File: config.mk
export PLATFORM = ihp-sg13g2
export DESIGN_NAME = axis_testpattern_burst_sequencer
export DESIGN_NICKNAME = d
export VERILOG_FILES = /design/src/rtl/axis_seq_pkg.sv /design/src/rtl/axis_seq_gap_timer.sv /design/src/rtl/axis_testpattern_burst_sequencer.sv
export SDC_FILE = /design/constraint.sdc
export NUM_CORES = 1
export LEC_CHECK = 0
export BUFFER_PORTS_ARGS = -buffer_cell sg13g2_buf_1
export CAP_MARGIN = 30
export CORE_MARGIN = 20
export CORE_UTILIZATION = 40
export DETAILED_ROUTE_END_ITERATION = 8
export HOLD_SLACK_MARGIN = 0.06
export MAX_ROUTING_LAYER = Metal4
export SLEW_MARGIN = 5
export SYNTH_ARGS = -nofsm -noshare
export SYNTH_HDL_FRONTEND = slang
export SYNTH_HIERARCHICAL = 1
export SYNTH_SLANG_ARGS = --single-unit
export TNS_END_PERCENT = 50
File: constraint.sdc
create_clock -name m_axis_aclk -period 2.2 [get_ports m_axis_aclk]
set_input_delay 0.33 -clock m_axis_aclk [delete_from_list [all_inputs] [get_ports m_axis_aclk]]
set_output_delay 0.33 -clock m_axis_aclk [all_outputs]
set_load 0.02 [all_outputs]
File: src/rtl/axis_seq_pkg.sv
// axis_seq_pkg: shared types for the AXI-Stream burst sequencer.
// Holds the sequencer state encoding and the default counter width.
package axis_seq_pkg;

  localparam int LEN_WIDTH_DEF = 16;

  typedef enum logic [1:0] {
    ST_IDLE,
    ST_RUN,
    ST_GAP,
    ST_DONE
  } seq_state_t;

endpackage

File: src/rtl/axis_seq_gap_timer.sv
// axis_seq_gap_timer: loadable down-counter timing inter-burst gaps.
// Ports: clk, rst (sync, active-high), load/load_val, dec, tc (count==1).
module axis_seq_gap_timer #(
  parameter int W = 16
) (
  input  logic         clk,
  input  logic         rst,
  input  logic         load,
  input  logic [W-1:0] load_val,
  input  logic         dec,
  output logic         tc
);

  logic [W-1:0] cnt;

  always_ff @(posedge clk) begin
    if (rst) begin
      cnt <= '0;
    end else if (load) begin
      cnt <= load_val;
    end else if (dec && (cnt != '0)) begin
      cnt <= cnt - W'(1);
    end
  end

  // tc at count 1 lets the FSM leave on the following edge,
  // giving exactly load_val idle cycles.
  assign tc = (cnt == W'(1));

endmodule

File: src/rtl/axis_testpattern_burst_sequencer.sv
// axis_testpattern_burst_sequencer: frames a pattern generator into
// bursts of N beats, M idle cycles apart, K bursts per run (0 = forever).
// Ports: m_axis_aclk, m_axis_areset (sync, high); start/stop pulses;
// cfg_burst_len/cfg_gap_cycles/cfg_num_bursts; gen_enable; s_axis_*
// from generator; m_axis_* to consumer; busy, done, burst_cnt status.
// Build option AXIS_SEQ_SOF_TUSER_EN adds m_axis_tuser (start of burst).
module axis_testpattern_burst_sequencer
  import axis_seq_pkg::*;
#(
  parameter int TDATA_WIDTH = 32,
  parameter int LEN_WIDTH   = LEN_WIDTH_DEF
) (
  input  logic                   m_axis_aclk,
  input  logic                   m_axis_areset,
  input  logic                   start,
  input  logic                   stop,
  input  logic [LEN_WIDTH-1:0]   cfg_burst_len,
  input  logic [LEN_WIDTH-1:0]   cfg_gap_cycles,
  input  logic [LEN_WIDTH-1:0]   cfg_num_bursts,
  output logic                   gen_enable,
  input  logic [TDATA_WIDTH-1:0] s_axis_tdata,
  input  logic                   s_axis_tvalid,
  output logic                   s_axis_tready,
  output logic [TDATA_WIDTH-1:0] m_axis_tdata,
  output logic                   m_axis_tvalid,
  input  logic                   m_axis_tready,
  output logic                   m_axis_tlast,
  output logic                   busy,
  output logic                   done,
  output logic [LEN_WIDTH-1:0]   burst_cnt
`ifdef AXIS_SEQ_SOF_TUSER_EN
  ,
  output logic                   m_axis_tuser
`endif
);

  seq_state_t           state;
  logic [LEN_WIDTH-1:0] len_q;
  logic [LEN_WIDTH-1:0] gap_q;
  logic [LEN_WIDTH-1:0] num_q;
  logic [LEN_WIDTH-1:0] beat_cnt;
  logic [LEN_WIDTH-1:0] bursts_next;
  logic                 stop_pending;
  logic                 run;
  logic                 hs;
  logic                 last_beat;
  logic                 run_end;
  logic                 gap_load;
  logic                 gap_tc;

  assign run = (state == ST_RUN);

  // Zero-latency pass-through, gated by state.
  assign m_axis_tdata  = s_axis_tdata;
  assign m_axis_tvalid = run & s_axis_tvalid;
  assign s_axis_tready = run & m_axis_tready;
  assign gen_enable    = run;

  assign hs           = m_axis_tvalid & m_axis_tready;
  assign last_beat    = (beat_cnt == len_q - LEN_WIDTH'(1));
  assign m_axis_tlast = last_beat & m_axis_tvalid;
  assign bursts_next  = burst_cnt + LEN_WIDTH'(1);

  // A stop arriving with the last beat counts as already pending.
  assign run_end = stop_pending | stop |
                   ((num_q != '0) && (bursts_next == num_q));

  assign gap_load = hs & last_beat & ~run_end & (gap_q != '0);

`ifdef AXIS_SEQ_SOF_TUSER_EN
  assign m_axis_tuser = m_axis_tvalid & (beat_cnt == '0);
`endif

  axis_seq_gap_timer #(
    .W (LEN_WIDTH)
  ) u_gap (
    .clk      (m_axis_aclk),
    .rst      (m_axis_areset),
    .load     (gap_load),
    .load_val (gap_q),
    .dec      (state == ST_GAP),
    .tc       (gap_tc)
  );

  always_ff @(posedge m_axis_aclk) begin
    if (m_axis_areset) begin
      state        <= ST_IDLE;
      len_q        <= LEN_WIDTH'(1);
      gap_q        <= '0;
      num_q        <= '0;
      beat_cnt     <= '0;
      burst_cnt    <= '0;
      stop_pending <= 1'b0;
      busy         <= 1'b0;
      done         <= 1'b0;
    end else begin
      done <= 1'b0;
      unique case (state)
        ST_IDLE: begin
          if (start) begin
            len_q        <= (cfg_burst_len == '0) ?
                            LEN_WIDTH'(1) : cfg_burst_len;
            gap_q        <= cfg_gap_cycles;
            num_q        <= cfg_num_bursts;
            beat_cnt     <= '0;
            burst_cnt    <= '0;
            stop_pending <= 1'b0;
            busy         <= 1'b1;
            state        <= ST_RUN;
          end
        end
        ST_RUN: begin
          if (stop) begin
            stop_pending <= 1'b1;
          end
          if (hs) begin
            if (last_beat) begin
              beat_cnt  <= '0;
              burst_cnt <= bursts_next;
              if (run_end) begin
                state <= ST_DONE;
                done  <= 1'b1;
              end else if (gap_q != '0) begin
                state <= ST_GAP;
              end
            end else begin
              beat_cnt <= beat_cnt + LEN_WIDTH'(1);
            end
          end
        end
        ST_GAP: begin
          if (stop) begin
            state <= ST_DONE;
            done  <= 1'b1;
          end else if (gap_tc) begin
            state <= ST_RUN;
          end
        end
        ST_DONE: begin
          busy         <= 1'b0;
          stop_pending <= 1'b0;
          state        <= ST_IDLE;
        end
        default: begin
          state <= ST_IDLE;
        end
      endcase
    end
  end

endmodule

-- Word level (Yosys, flattened, before mapping)
Cells that the tools add are included.
W data, S select, Z words.
- $lt $le $gt $ge: 0
- eq/ne operators: 12
- muxes and demuxes: 28
- bitwise gates (word level): 10
- reductions and logical operators: 17
- $mul: 0
- div/mod/pow operators: 0
- shift operators: 0
- add/sub/neg operators: 4
- operators with widths (operator ; count):
    $mux W16 ; 8
    $pmux W16 S2 ; 2
    $reduce_bool A16 Y1 ; 3
    $add A16 B1 Y16 const B ; 2
    $eq A16 B16 Y1 ; 2
    $sub A16 B1 Y16 const B ; 2
    $eq A16 B1 Y1 const B ; 1
    $logic_not A16 Y1 ; 1
    $mux W2 ; 7
    $pmux W2 S4 ; 1
    $and A1 B1 Y1 ; 7
    $mux W1 ; 7
    $reduce_and A3 Y1 ; 2
    $reduce_bool A2 Y1 ; 3
    $reduce_and A5 Y1 ; 1
    $eq A2 B2 Y1 const B ; 2
    $ne A2 B1 Y1 const B ; 2
    $ne A2 B2 Y1 const B ; 2
    $pmux W1 S2 ; 2
    $reduce_and A2 Y1 ; 2
    $reduce_and A4 Y1 ; 1
    $ne A3 B1 Y1 const B ; 1
    $ne A3 B3 Y1 const B ; 1
    $pmux W1 S3 ; 1
    6 further kinds ; 8
- register bits after elaboration: 101
- output and inout port bits: 54
- memories kept: 0
- bits in latches: 0
- input bits: 86
- bits in writable memories: 0
- ROM bits: 0
- word-level logic and storage cells: 81

-- Longest topological paths before layout
Gate-level depths: netlist of the first run.
- word-level depth: 8
- depth in mapped cells: 15

-- Cells and area by module
Netlist of the first run, hierarchy kept.
- modules (own cells, without submodules) (module ; instances ; area each (sq um) ; cells each):
    axis_testpattern_burst_sequencer ; 1 ; 9880.8 ; 680
    axis_seq_gap_timer ; 1 ; 1807.1 ; 120

-- Worst setup path before layout of the first run
Ideal clock, no wire load.
- path kind: register -> register
- from: register len_q[0]
- to: register u_gap.cnt[2]
- data required time: 2.076 ns
- cell stages (with the launch flop): 15
- period minus slack after synthesis: 2.052 ns
- setup time: 0.124 ns
- arrival: 1.928 ns
- slack: 0.148 ns
- path through: dfrbpq_1 -> nor4_2 -> nand4_1 -> buf_2 -> or2_1 -> a21o_1 -> a221oi_1 -> buf_8 -> nand2_2 -> nor3_1 -> and2_1 -> inv_1 -> dlygate4sd1_1 -> nor2_1 -> nor3_1
- cells in the longest elaborated chain, start to end: 6
- RTL lines (item ; RTL line ; source):
    start, declared ; axis_testpattern_burst_sequencer.sv:38 ; logic [LEN_WIDTH-1:0] len_q;
    start signal, assigned ; axis_testpattern_burst_sequencer.sv:101 ; len_q <= (cfg_burst_len == '0) ?
    $sub A16 B1 Y16 (*) ; axis_testpattern_burst_sequencer.sv:60 ; assign last_beat = (beat_cnt == len_q - LEN_WIDTH'(1));
    $eq A16 B16 Y1 (*) ; axis_testpattern_burst_sequencer.sv:60 ;
    $and A1 B1 Y1 (*) (3 in a row) ; axis_testpattern_burst_sequencer.sv:68 ; assign gap_load = hs & last_beat & ~run_end & (gap_q != '0);
    named net gap_load ; axis_testpattern_burst_sequencer.sv:48 ; logic gap_load;
    $mux W16 or $reduce_bool A2 Y1 (tied branches) ; n/a ;
    end signal, assigned ; axis_seq_gap_timer.sv:20 ; cnt <= load_val;
    end signal, assigned ; axis_seq_gap_timer.sv:22 ; cnt <= cnt - W'(1);
    end, declared ; axis_seq_gap_timer.sv:14 ; logic [W-1:0] cnt;
The timed path passes the listed nets; every way through them passes the cells marked *.
A chain may end at the register's enable or synchronous reset.

-- Worst setup path after layout of the first run
- from: register len_q[0]
- to: output port m_axis_tlast
- cells in the longest elaborated chain, start to end: 3
- RTL lines (item ; RTL line ; source):
    $sub A16 B1 Y16 ; axis_testpattern_burst_sequencer.sv:60 ;
    $eq A16 B16 Y1 ; axis_testpattern_burst_sequencer.sv:60 ;
    $and A1 B1 Y1 ; axis_testpattern_burst_sequencer.sv:61 ; assign m_axis_tlast = last_beat & m_axis_tvalid;
    end, declared ; axis_testpattern_burst_sequencer.sv:27 ; output logic m_axis_tlast,
Every way passes these cells.

==> results_dict.tcl, run 1 <==
set metrics [dict create \
    outcome "complete, but fails checks" \
    violations "max-fanout violations" \
    fin_skew_ns 0.00535 \
    fin_area_sq_mm 0.0137 \
    drive_gt1_frac 0.0631 \
    synth_seq_cells 101 \
    hold_class "in -> reg" \
    coreArea_sq_mm 0.0283 \
    syn_inst 800 \
    crit_start "len_q[0]" \
    max_cap_violations 0 \
    dp_slack_ns 0.109 \
    critPathRequiredTime_ns 1.87 \
    place_area_sq_mm 0.0127 \
    grt_max_degree 17 \
    vias 5743 \
    syn_area_sq_mm 0.0117 \
    synthFlopType "dfrbpq_1" \
    synth.avg_cell_area_sq_um 14.6 \
    initial_utilization 0.412 \
    clockBufferDepth 2 \
    critPathLaunchType "flop" \
    crit_end "m_axis_tlast" \
    wl_metal4_um 609 \
    max_slew_margin 0.874 \
    drc 0 \
    rsz0062_at_grt "yes" \
    cts_tree "done" \
    nNetsFinal 1075 \
    grt_antenna_before_repair 0 \
    row_count 44 \
    dieArea_sq_mm 0.0445 \
    r2r_end "beat_cnt[15]" \
    drv_fanout 1 \
    grt_overflow 0 \
    maxSlewViolCount 0 \
    cp_max_fo 5 \
    io_pins 140 \
    maxUsedRoutingLayer "Metal4" \
    fmax_ghz 0.468 \
    r2r_slack_ns 0.12 \
    cts-buffers-inserted 17 \
    drtIter0Drc 270 \
    dr_wl_metal3_mm 10.7 \
    hpwlAfterDp_mm 18.8 \
    grt_pass1_vias 5840 \
    n_antenna_cell 0 \
    clock-sinks 101 \
    htree_levels 4 \
    p_total_w 0.00462 \
    grt_use_total 0.0994 \
    clk_latency_ns 0.30 \
    cts-root-buf "buf_8" \
    cp.arrival_ns 1.81 \
    criticalPathCategory "reg -> out" \
    worst_pin_slew_ns 0.317 \
    syn_to_final_growth_pct 17.0 \
    wl_metal2_mm 12.4 \
    tap_cells 0 \
    avgViaCountPerCell 5.75 \
    r2r-start "len_q[0]" \
    wl_mm 23.7 \
    setup_viol 0 \
    ant_nets 0 \
    io_buffers 75 \
    layout_min_cycle_time_ns 2.14 \
    worst_slack_ns 0.0623 \
    gp_congestion 0.631 \
    grt_pass1_wl_mm 37.3 \
    synth.yosys.seq_area_share 0.423 \
    routedWlPerCell_um 23.8 \
    p_per_area_mw_per_mm2 338 \
    path_clk_slew_ns 0.03 \
    end_kind "primary output" \
    dr.pass1.iters 4 \
    r2r_cells 14 \
    timing.final.crit_share 0.972 \
    peakVddDrop_mv 4.32 \
    hold_violations 0 \
    min_from "cfg_gap_cycles[2]" \
    whs_ns 0.193 \
    synth_warnings 4 \
    synth_cell_type_count 40 \
    chipHeight_um 211 \
    leakagePower_nw 963 \
    die_w_um 211 \
]
## cell usage in the layout, fill, tap and decap left out, drive strengths merged, types with 9 or more instances in the layout
cell type | synthesis | layout
tiehi | 2 | 101
mux2 | 9 | 9
a22oi | 12 | 12
dfrbpq | 101 | 101
nand2b | 21 | 21
nor2b | 16 | 16
nand3b | 11 | 11
a21oi | 78 | 78
inv | 23 | 34
and2 | 22 | 22
xnor2 | 24 | 24
nor3 | 40 | 40
a21o | 14 | 14
buf | 87 | 177
nand2 | 125 | 125
or2 | 14 | 14
a221oi | 9 | 9
nand3 | 23 | 23
nand4 | 21 | 21
nor4 | 27 | 27
nor2 | 35 | 35
and3 | 10 | 10
o21ai | 43 | 43
## layer usage
layer,vias up,track usage
Metal4,0,0.00188
Metal2,2526,0.174
Metal1,3110,-
Metal5,-,-
Metal3,107,0.117
## where the power goes
part | internal [W] | switching, W
clock | 0.00110 | 0.000566
combinational | 0.000142 | 0.000213
sequential | 0.00255 | 0.0000391
total | 0.00380 | 0.000819
## cells by family after synthesis
group / count (synthesis) / share of synthesized area
simple gates: 388 / 0.310
compound gates: 156 / 0.132
buf+inv: 112 / 0.0798
flops: 101 / 0.423
xor+xnor: 32 / 0.0397
mux: 9 / 0.0140
other cells: 2 / 0.00124
## synth_stat cells (6+ instances only)
cell	instances	area share
nor2_1	33	0.020
a22oi_1	12	0.011
nor3_1	35	0.027
a21o_1	14	0.015
buf_4	6	0.0075
mux2_1	9	0.014
or4_1	7	0.0087
xor2_1	8	0.0099
inv_1	23	0.011
nand4_1	21	0.020
dfrbpq_1	101	0.42
and3_1	10	0.011
nor4_1	22	0.020
nand3_1	23	0.018
a21oi_1	77	0.060
a221oi_1	9	0.011
o21ai_1	43	0.033
and2_1	22	0.017
nor2b_1	16	0.012
nand2b_1	21	0.016
xnor2_1	24	0.030
and4_1	7	0.0087
buf_1	72	0.045
nand3b_1	11	0.012
nand2_1	123	0.076
or2_1	11	0.0085
buf_8	6	0.012
## sequential cells by signal (all words and copies together), names as in the netlist
register      count
beat_cnt         16
burst_cnt        16
gap_q            16
done              1
busy              1
stop_pending      1
len_q            16
state             2
num_q            16
u_gap/cnt        16
## critical path, cell delays in order (launching register included)
cell and delay (ns):
dfrbpq_2 0.20, nor4_2 0.17, nand4_1 0.17, buf_1 0.10, buf_1 0.09, nor4_2 0.14, a221oi_1 0.08, a221oi_1 0.11
buf_2 0.13, buf_8 0.07, and3_2 0.15, buf_8 0.09
## repair_timing
item / 4_1_cts / 5_1_grt
setup buffers: 4 / 7
pin swaps: 3 / 5
resized for setup: 4 / 17
hold buffers: 0 / 0
setup endpoints to repair: 1 / 12
## worst min path at each step
stage / to / depth (start not counted)
floorplan: len_q[14] / 2
global placement: u_gap/cnt[10] / 2
detailed placement: len_q[7] / 2
CTS: gap_q[13] / 3
global route: gap_q[2] / 3
finish: gap_q[2] / 3
## area by class of cell
type	count	area, sq um
sequential	101	4950
clock inverter	11	59.9
inverter	23	127
tie	101	733
fill	1746	14700
clock buffer	17	749
multi-input combinational	585	5820
timing repair buffer	160	1230
## per-stage QoR
step	cells	setup TNS, ns	utilization
2_1_floorplan	899	0	-
3_3_place_gp	959	0	0.448
3_5_place_dp	959	0	0.448
4_1_cts	991	0	0.478
5_1_grt	998	-0.298	0.482
6_report	998	0	0.482
Note: power is estimated with default switching activity, not from simulation.
==> inputs of run 2 (changes only) <==
Settings changed: SYNTH_HIERARCHICAL 1 to default.
==> results_dict.tcl, run 2 <==
set metrics [dict create \
    cts-buffers-inserted 17 \
    tap_cells 0 \
    synth_cell_type_count 35 \
    peakVddDrop_mv 13.0 \
    timing.final.crit_share 0.971 \
    nNetsFinal 1103 \
    place_area_sq_mm 0.0131 \
    outcome "complete, but fails checks" \
    avgViaCountPerCell 5.61 \
    r2r_slack_ns 0.12 \
    cts_tree "done" \
    chipHeight_um 212 \
    maxUsedRoutingLayer "Metal4" \
    synth-simple-area-share 0.287 \
    syn_to_final_growth_pct 17.5 \
    critPathSlowestCell "or4_1" \
    io_buffers 75 \
    fin_area_sq_mm 0.0139 \
    ant_nets 0 \
    clockBufferDepth 2 \
    crit_start "len_q[0]" \
    end_kind "primary output" \
    synth_area_leaders "dfrbpq_1 (42%), nand2_1 (7.5%), mux2_1 (5.7%)" \
    dr.pass1.iters 4 \
    layout_min_cycle_time_ns 2.14 \
    grt_use_total 0.0975 \
    final_common_cell "buf_1" \
    stdcell_count 1026 \
    worst_pin_slew_ns 0.451 \
    synth_compound_area_frac 0.105 \
    fin_skew_ns 0.00916 \
    path_cells "or4_1, buf_2, nor4_2, nand2_2, a221oi_1, buf_1, and4_2, and2_1, buf_8" \
    grt_pass1_wl_mm 36.7 \
    drtIter0Drc 260 \
    seqCellArea_sq_mm 0.00495 \
    yosys-mux-area-fraction 0.0566 \
    cp.arrival_ns 1.81 \
    place_inst 994 \
    synthXorXnorAreaFrac 0.0477 \
    dieArea_sq_mm 0.0451 \
    drv_fanout 1 \
    fmax_ghz 0.468 \
    routedWlPerCell_um 22.6 \
    row_count 44 \
    crit_buf_inv 3 \
    synthFlopType "dfrbpq_1" \
    critPathTopFamily "simple AND/OR/NAND/NOR gates" \
    synth_warnings 1 \
    whs_ns 0.191 \
    utilization 0.488 \
    p_per_area_mw_per_mm2 432 \
    synth_seq_cells 101 \
    wl_mm 23.2 \
    grt_max_degree 17 \
    grt_antenna_before_repair 0 \
    clock-sinks 101 \
    wl_metal2_mm 12.8 \
    gp_congestion 0.599 \
    critPathLaunchType "flop" \
    syn_area_sq_mm 0.0119 \
    htree_levels 4 \
    multi_input_area_sq_mm 0.00592 \
    grt_pass1_vias 5811 \
    r2r-start "len_q[0]" \
    criticalPathCategory "reg -> out" \
    syn_inst 810 \
    r2r_end "burst_cnt[1]" \
    cp.depth 9 \
    cp_max_fo 4 \
    synth.avg_cell_area_sq_um 14.7 \
    initial_utilization 0.415 \
    yosysMostFrequentCell "nand2_1" \
    clk_latency_ns 0.30 \
    dp_slack_ns -0.0586 \
    crit_end "m_axis_tlast" \
    io_pins 140 \
    worst_slack_ns 0.0632 \
    hold_class "in -> reg" \
    violations "max-fanout violations" \
    synth.yosys.seq_area_share 0.417 \
    max_cap_violations 0 \
    hold_violations 0 \
    final_cell_mix "buf_1 (173), nand2_1 (123), tiehi (101)" \
    rsz0062_at_grt "yes" \
    max_slew_margin 0.820 \
    r2r_cells 12 \
    dr_wl_metal3_mm 9.63 \
    maxSlewViolCount 0 \
    grt_overflow 0 \
    die_w_um 212 \
    max_stage_delay_ns 0.26 \
    setup_viol 0 \
    cts-root-buf "buf_8" \
    synth_comb_area_leader "simple AND/OR/NAND/NOR gates" \
    hpwlAfterDp_mm 18.7 \
    coreArea_sq_mm 0.0286 \
    leakagePower_nw 965 \
    synth_top_area_share 0.417 \
    n_antenna_cell 0 \
    drive_gt1_frac 0.0409 \
    n_fill_cell 1728 \
    post-synth-top-area-cell "dfrbpq_1" \
    drc 0 \
    synth_commonest_cells "nand2_1 (123), dfrbpq_1 (101), buf_1 (82), a21oi_1 (61), nor2_1 (56)" \
    wl_metal4_um 695 \
    cts_hold_buf 0 \
    vias 5757 \
    critPathRequiredTime_ns 1.87 \
    path_clk_slew_ns 0.03 \
]
-- run 2: how the worst min path moves through the flow --
stage                       start           end  slack, ns  cells after the start
2_1_floorplan        stop_pending  stop_pending       0.28                      2
3_3_place_gp            len_q[15]     len_q[15]       0.30                      2
3_5_place_dp         stop_pending  stop_pending       0.30                      2
4_1_cts        cfg_gap_cycles[13]     gap_q[13]       0.15                      3
5_1_grt        cfg_gap_cycles[12]     gap_q[12]       0.16                      3
6_report        cfg_gap_cycles[8]      gap_q[8]       0.19                      3
-- run 2: repair_timing --
action	in CTS	in global routing
setup endpoints to repair	15	16
gates resized for setup	5	5
setup buffers	2	2
pin swaps	3	6
-- run 2: per-layer routing --
metal | track usage | vias to the layer above
Metal5 | - | -
Metal4 | 0.00187 | 0
Metal3 | 0.106 | 96
Metal2 | 0.182 | 2527
Metal1 | - | 3134
-- run 2: tightest hold or removal path, delay by kind of cell --
kind                   cells  cell delay [ns]
AO/OA/AOI/OAI              1             0.05
AND/OR/NAND/NOR            1             0.03
buffers and inverters      1             0.05
-- run 2: metrics by stage --
step / power (W) / setup TNS [ns]
6_report: 0.00603 / 0
5_1_grt: 0.00635 / -0.139
4_1_cts: 0.00606 / 0
3_5_place_dp: 0.00436 / -0.715
3_3_place_gp: 0.00435 / -0.327
2_1_floorplan: 0.00401 / 0
-- run 2: area by class of cell --
type | instances | area share
multi-input cells | 586 | 0.425
inverters | 24 | 0.00937
tie cells | 101 | 0.0525
repair buffers | 186 | 0.101
flip-flops and latches | 101 | 0.355
clock inverters | 11 | 0.00429
clock buffers | 17 | 0.0537
-- run 2: power breakdown --
group / total [W] / internal (W) / switching (W)
Sequential: 0.00291 / 0.00279 / 0.000122
Clock: 0.00166 / 0.00110 / 0.000556
Combinational: 0.00146 / 0.000569 / 0.000890
-- run 2: kinds of logic (layout without fill, tap and decap cells) --
kind of cell           Yosys count  in the layout
AND/OR/NAND/NOR                384            384
AO/OA/AOI/OAI                  126            126
buffers and inverters          122            238
flip-flops                     101            101
XOR/XNOR                        39             39
multiplexers                    37             37
other                            1            101
==> inputs of run 3 (changes only) <==
Settings changed: CORE_UTILIZATION 40 to 57, PLACE_DENSITY from default to 0.83.
==> results_dict.tcl, run 3 (synthesized netlist as in run 2, its figures left out) <==
set metrics [dict create \
    n_fill_cell 994 \
    r2r_cells 9 \
    io_buffers 75 \
    hold_class "in -> reg" \
    dieArea_sq_mm 0.0340 \
    drtIter0Drc 365 \
    critPathRequiredTime_ns 1.87 \
    grt_antenna_before_repair 0 \
    peakVddDrop_mv 11.0 \
    clock-sinks 101 \
    n_antenna_cell 0 \
    die_w_um 184 \
    initial_utilization 0.589 \
    tap_cells 0 \
    max_slew_margin 0.818 \
    utilization 0.691 \
    p_total_w 0.00606 \
    worst_pin_slew_ns 0.457 \
    max_cap_violations 0 \
    cts_tree "done" \
    drc 0 \
    end_kind "primary output" \
    path_cells "or4_1, nor3_2, mux2_1, a221oi_1, buf_1, and4_2, and2_1, buf_8" \
    cts_hold_buf 0 \
    vias 5936 \
    final_common_cell "buf_1" \
    outcome "complete, but fails checks" \
    routedWlPerCell_um 22.8 \
    nNetsFinal 1100 \
    chipHeight_um 184 \
    clk_latency_ns 0.30 \
    dr.pass1.iters 4 \
    gp_congestion 0.621 \
    cp_max_fo 4 \
    criticalPathCategory "reg -> out" \
    p_sw_frac 0.265 \
    worst_slack_ns 0.0158 \
    drive_gt1_frac 0.0362 \
    hold_violations 0 \
    maxSlewViolCount 0 \
    wl_mm 23.3 \
    p_sw_w 0.00160 \
    htree_levels 4 \
    grt_pass1_vias 5915 \
    p_int_w 0.00446 \
    coreArea_sq_mm 0.0201 \
    layout_min_cycle_time_ns 2.18 \
    row_count 37 \
    setup_viol 0 \
    cts-root-buf "buf_8" \
    grt_max_degree 17 \
    max_stage_delay_ns 0.25 \
    clockBufferDepth 2 \
    drv_fanout 1 \
    dp_slack_ns -0.0758 \
    violations "max-fanout violations" \
    cts-buffers-inserted 17 \
    leakagePower_nw 454 \
    power.share.combinational 0.243 \
    rsz0062_at_grt "yes" \
    grt_overflow 0 \
    grt_pass1_wl_mm 37.5 \
    path_clk_slew_ns 0.03 \
    hpwlAfterDp_mm 18.4 \
    grt_use_total 0.130 \
    seqPwrFrac 0.480 \
    timing.final.crit_share 0.993 \
    hold_depth 3 \
    io_pins 140 \
    avgViaCountPerCell 5.80 \
    critPathSlowestCell "or4_1" \
    fin_setup_tns_ns 0 \
    fin_skew_ns 0.0121 \
    p_clk_frac 0.277 \
    syn_to_final_growth_pct 17.2 \
    ant_nets 0 \
    multi_input_area_sq_mm 0.00591 \
    p_per_area_mw_per_mm2 436 \
    critPathLaunchType "flop" \
    cp.arrival_ns 1.85 \
    fmax_ghz 0.458 \
    final_cell_mix "buf_1 (173), nand2_1 (123), dfrbpq_1 (101), tiehi (101), a21oi_1 (61)" \
    seqCellArea_sq_mm 0.00495 \
]
run 3: cell count changes in the layout (fill, tap and decap cells not counted):
cell | previous run | this run
buf_2 | 9 | 8
buf_4 | 3 | 0
buf_8 | 2 | 3
dfrbpq_1 | 100 | 101
dfrbpq_2 | 1 | 0
nor4_1 | 21 | 22
nor4_2 | 5 | 4
run 3: layout make-up:
class,count,share of cell area
flip-flops and latches,101,0.356
inverters,24,0.00939
clock inverters,11,0.00431
repair buffers,183,0.0989
tie cells,101,0.0527
clock buffers,17,0.0539
multi-input cells,586,0.425
run 3: stage by stage:
step	hold slack, ns	cell area (sq um)	cells
after floorplan	0.284	12600	910
after global placement	0.297	13000	992
after detailed placement	0.300	13000	992
after CTS	0.183	13900	1020
after global routing	0.178	13900	1023
final	0.198	13900	1023
run 3: worst paths after layout:
path | slack, ns | to | from
worst max register to register | 0.11 | u_gap.cnt[4] | len_q[0]
worst min-delay path | 0.20 | num_q[13] | cfg_num_bursts[13]
worst max-delay path | 0.02 | m_axis_tlast | len_q[0]
worst min register to register | 0.31 | stop_pending | stop_pending
run 3: timing repair:
action / 4_1_cts / 5_1_grt
setup buffers: 0 / 3
gates resized for setup: 2 / 5
endpoints found under the setup margin: 13 / 23
cloned: 0 / 0
pin swaps: 0 / 5
run 3: power groups by stage:
| stage | combinational, W | sequential [W] | clock, W |
|---|---|---|---|
| 2_1_floorplan | 0.00111 | 0.00290 | 0 |
| 3_3_place_gp | 0.00138 | 0.00292 | 0 |
| 3_5_place_dp | 0.00141 | 0.00293 | 0 |
| 4_1_cts | 0.00143 | 0.00291 | 0.00170 |
| 5_1_grt | 0.00164 | 0.00293 | 0.00175 |
| 6_report | 0.00147 | 0.00291 | 0.00168 |
run 3: routing by layer:
metal,GRT usage,vias up,routed length (um)
Metal2,0.250,2618,12700
Metal3,0.136,181,9590
Metal5,-,-,0
Metal4,0.00454,0,1020
Metal1,-,3137,-
run 3: worst max-delay path, delay by kind of cell (launching register included):
kind | cells | cell delay, ns
AND/OR/NAND/NOR | 4 | 0.74
AO/OA/AOI/OAI | 1 | 0.22
buffers and inverters | 2 | 0.21
multiplexers | 1 | 0.21
flip-flops | 1 | 0.18
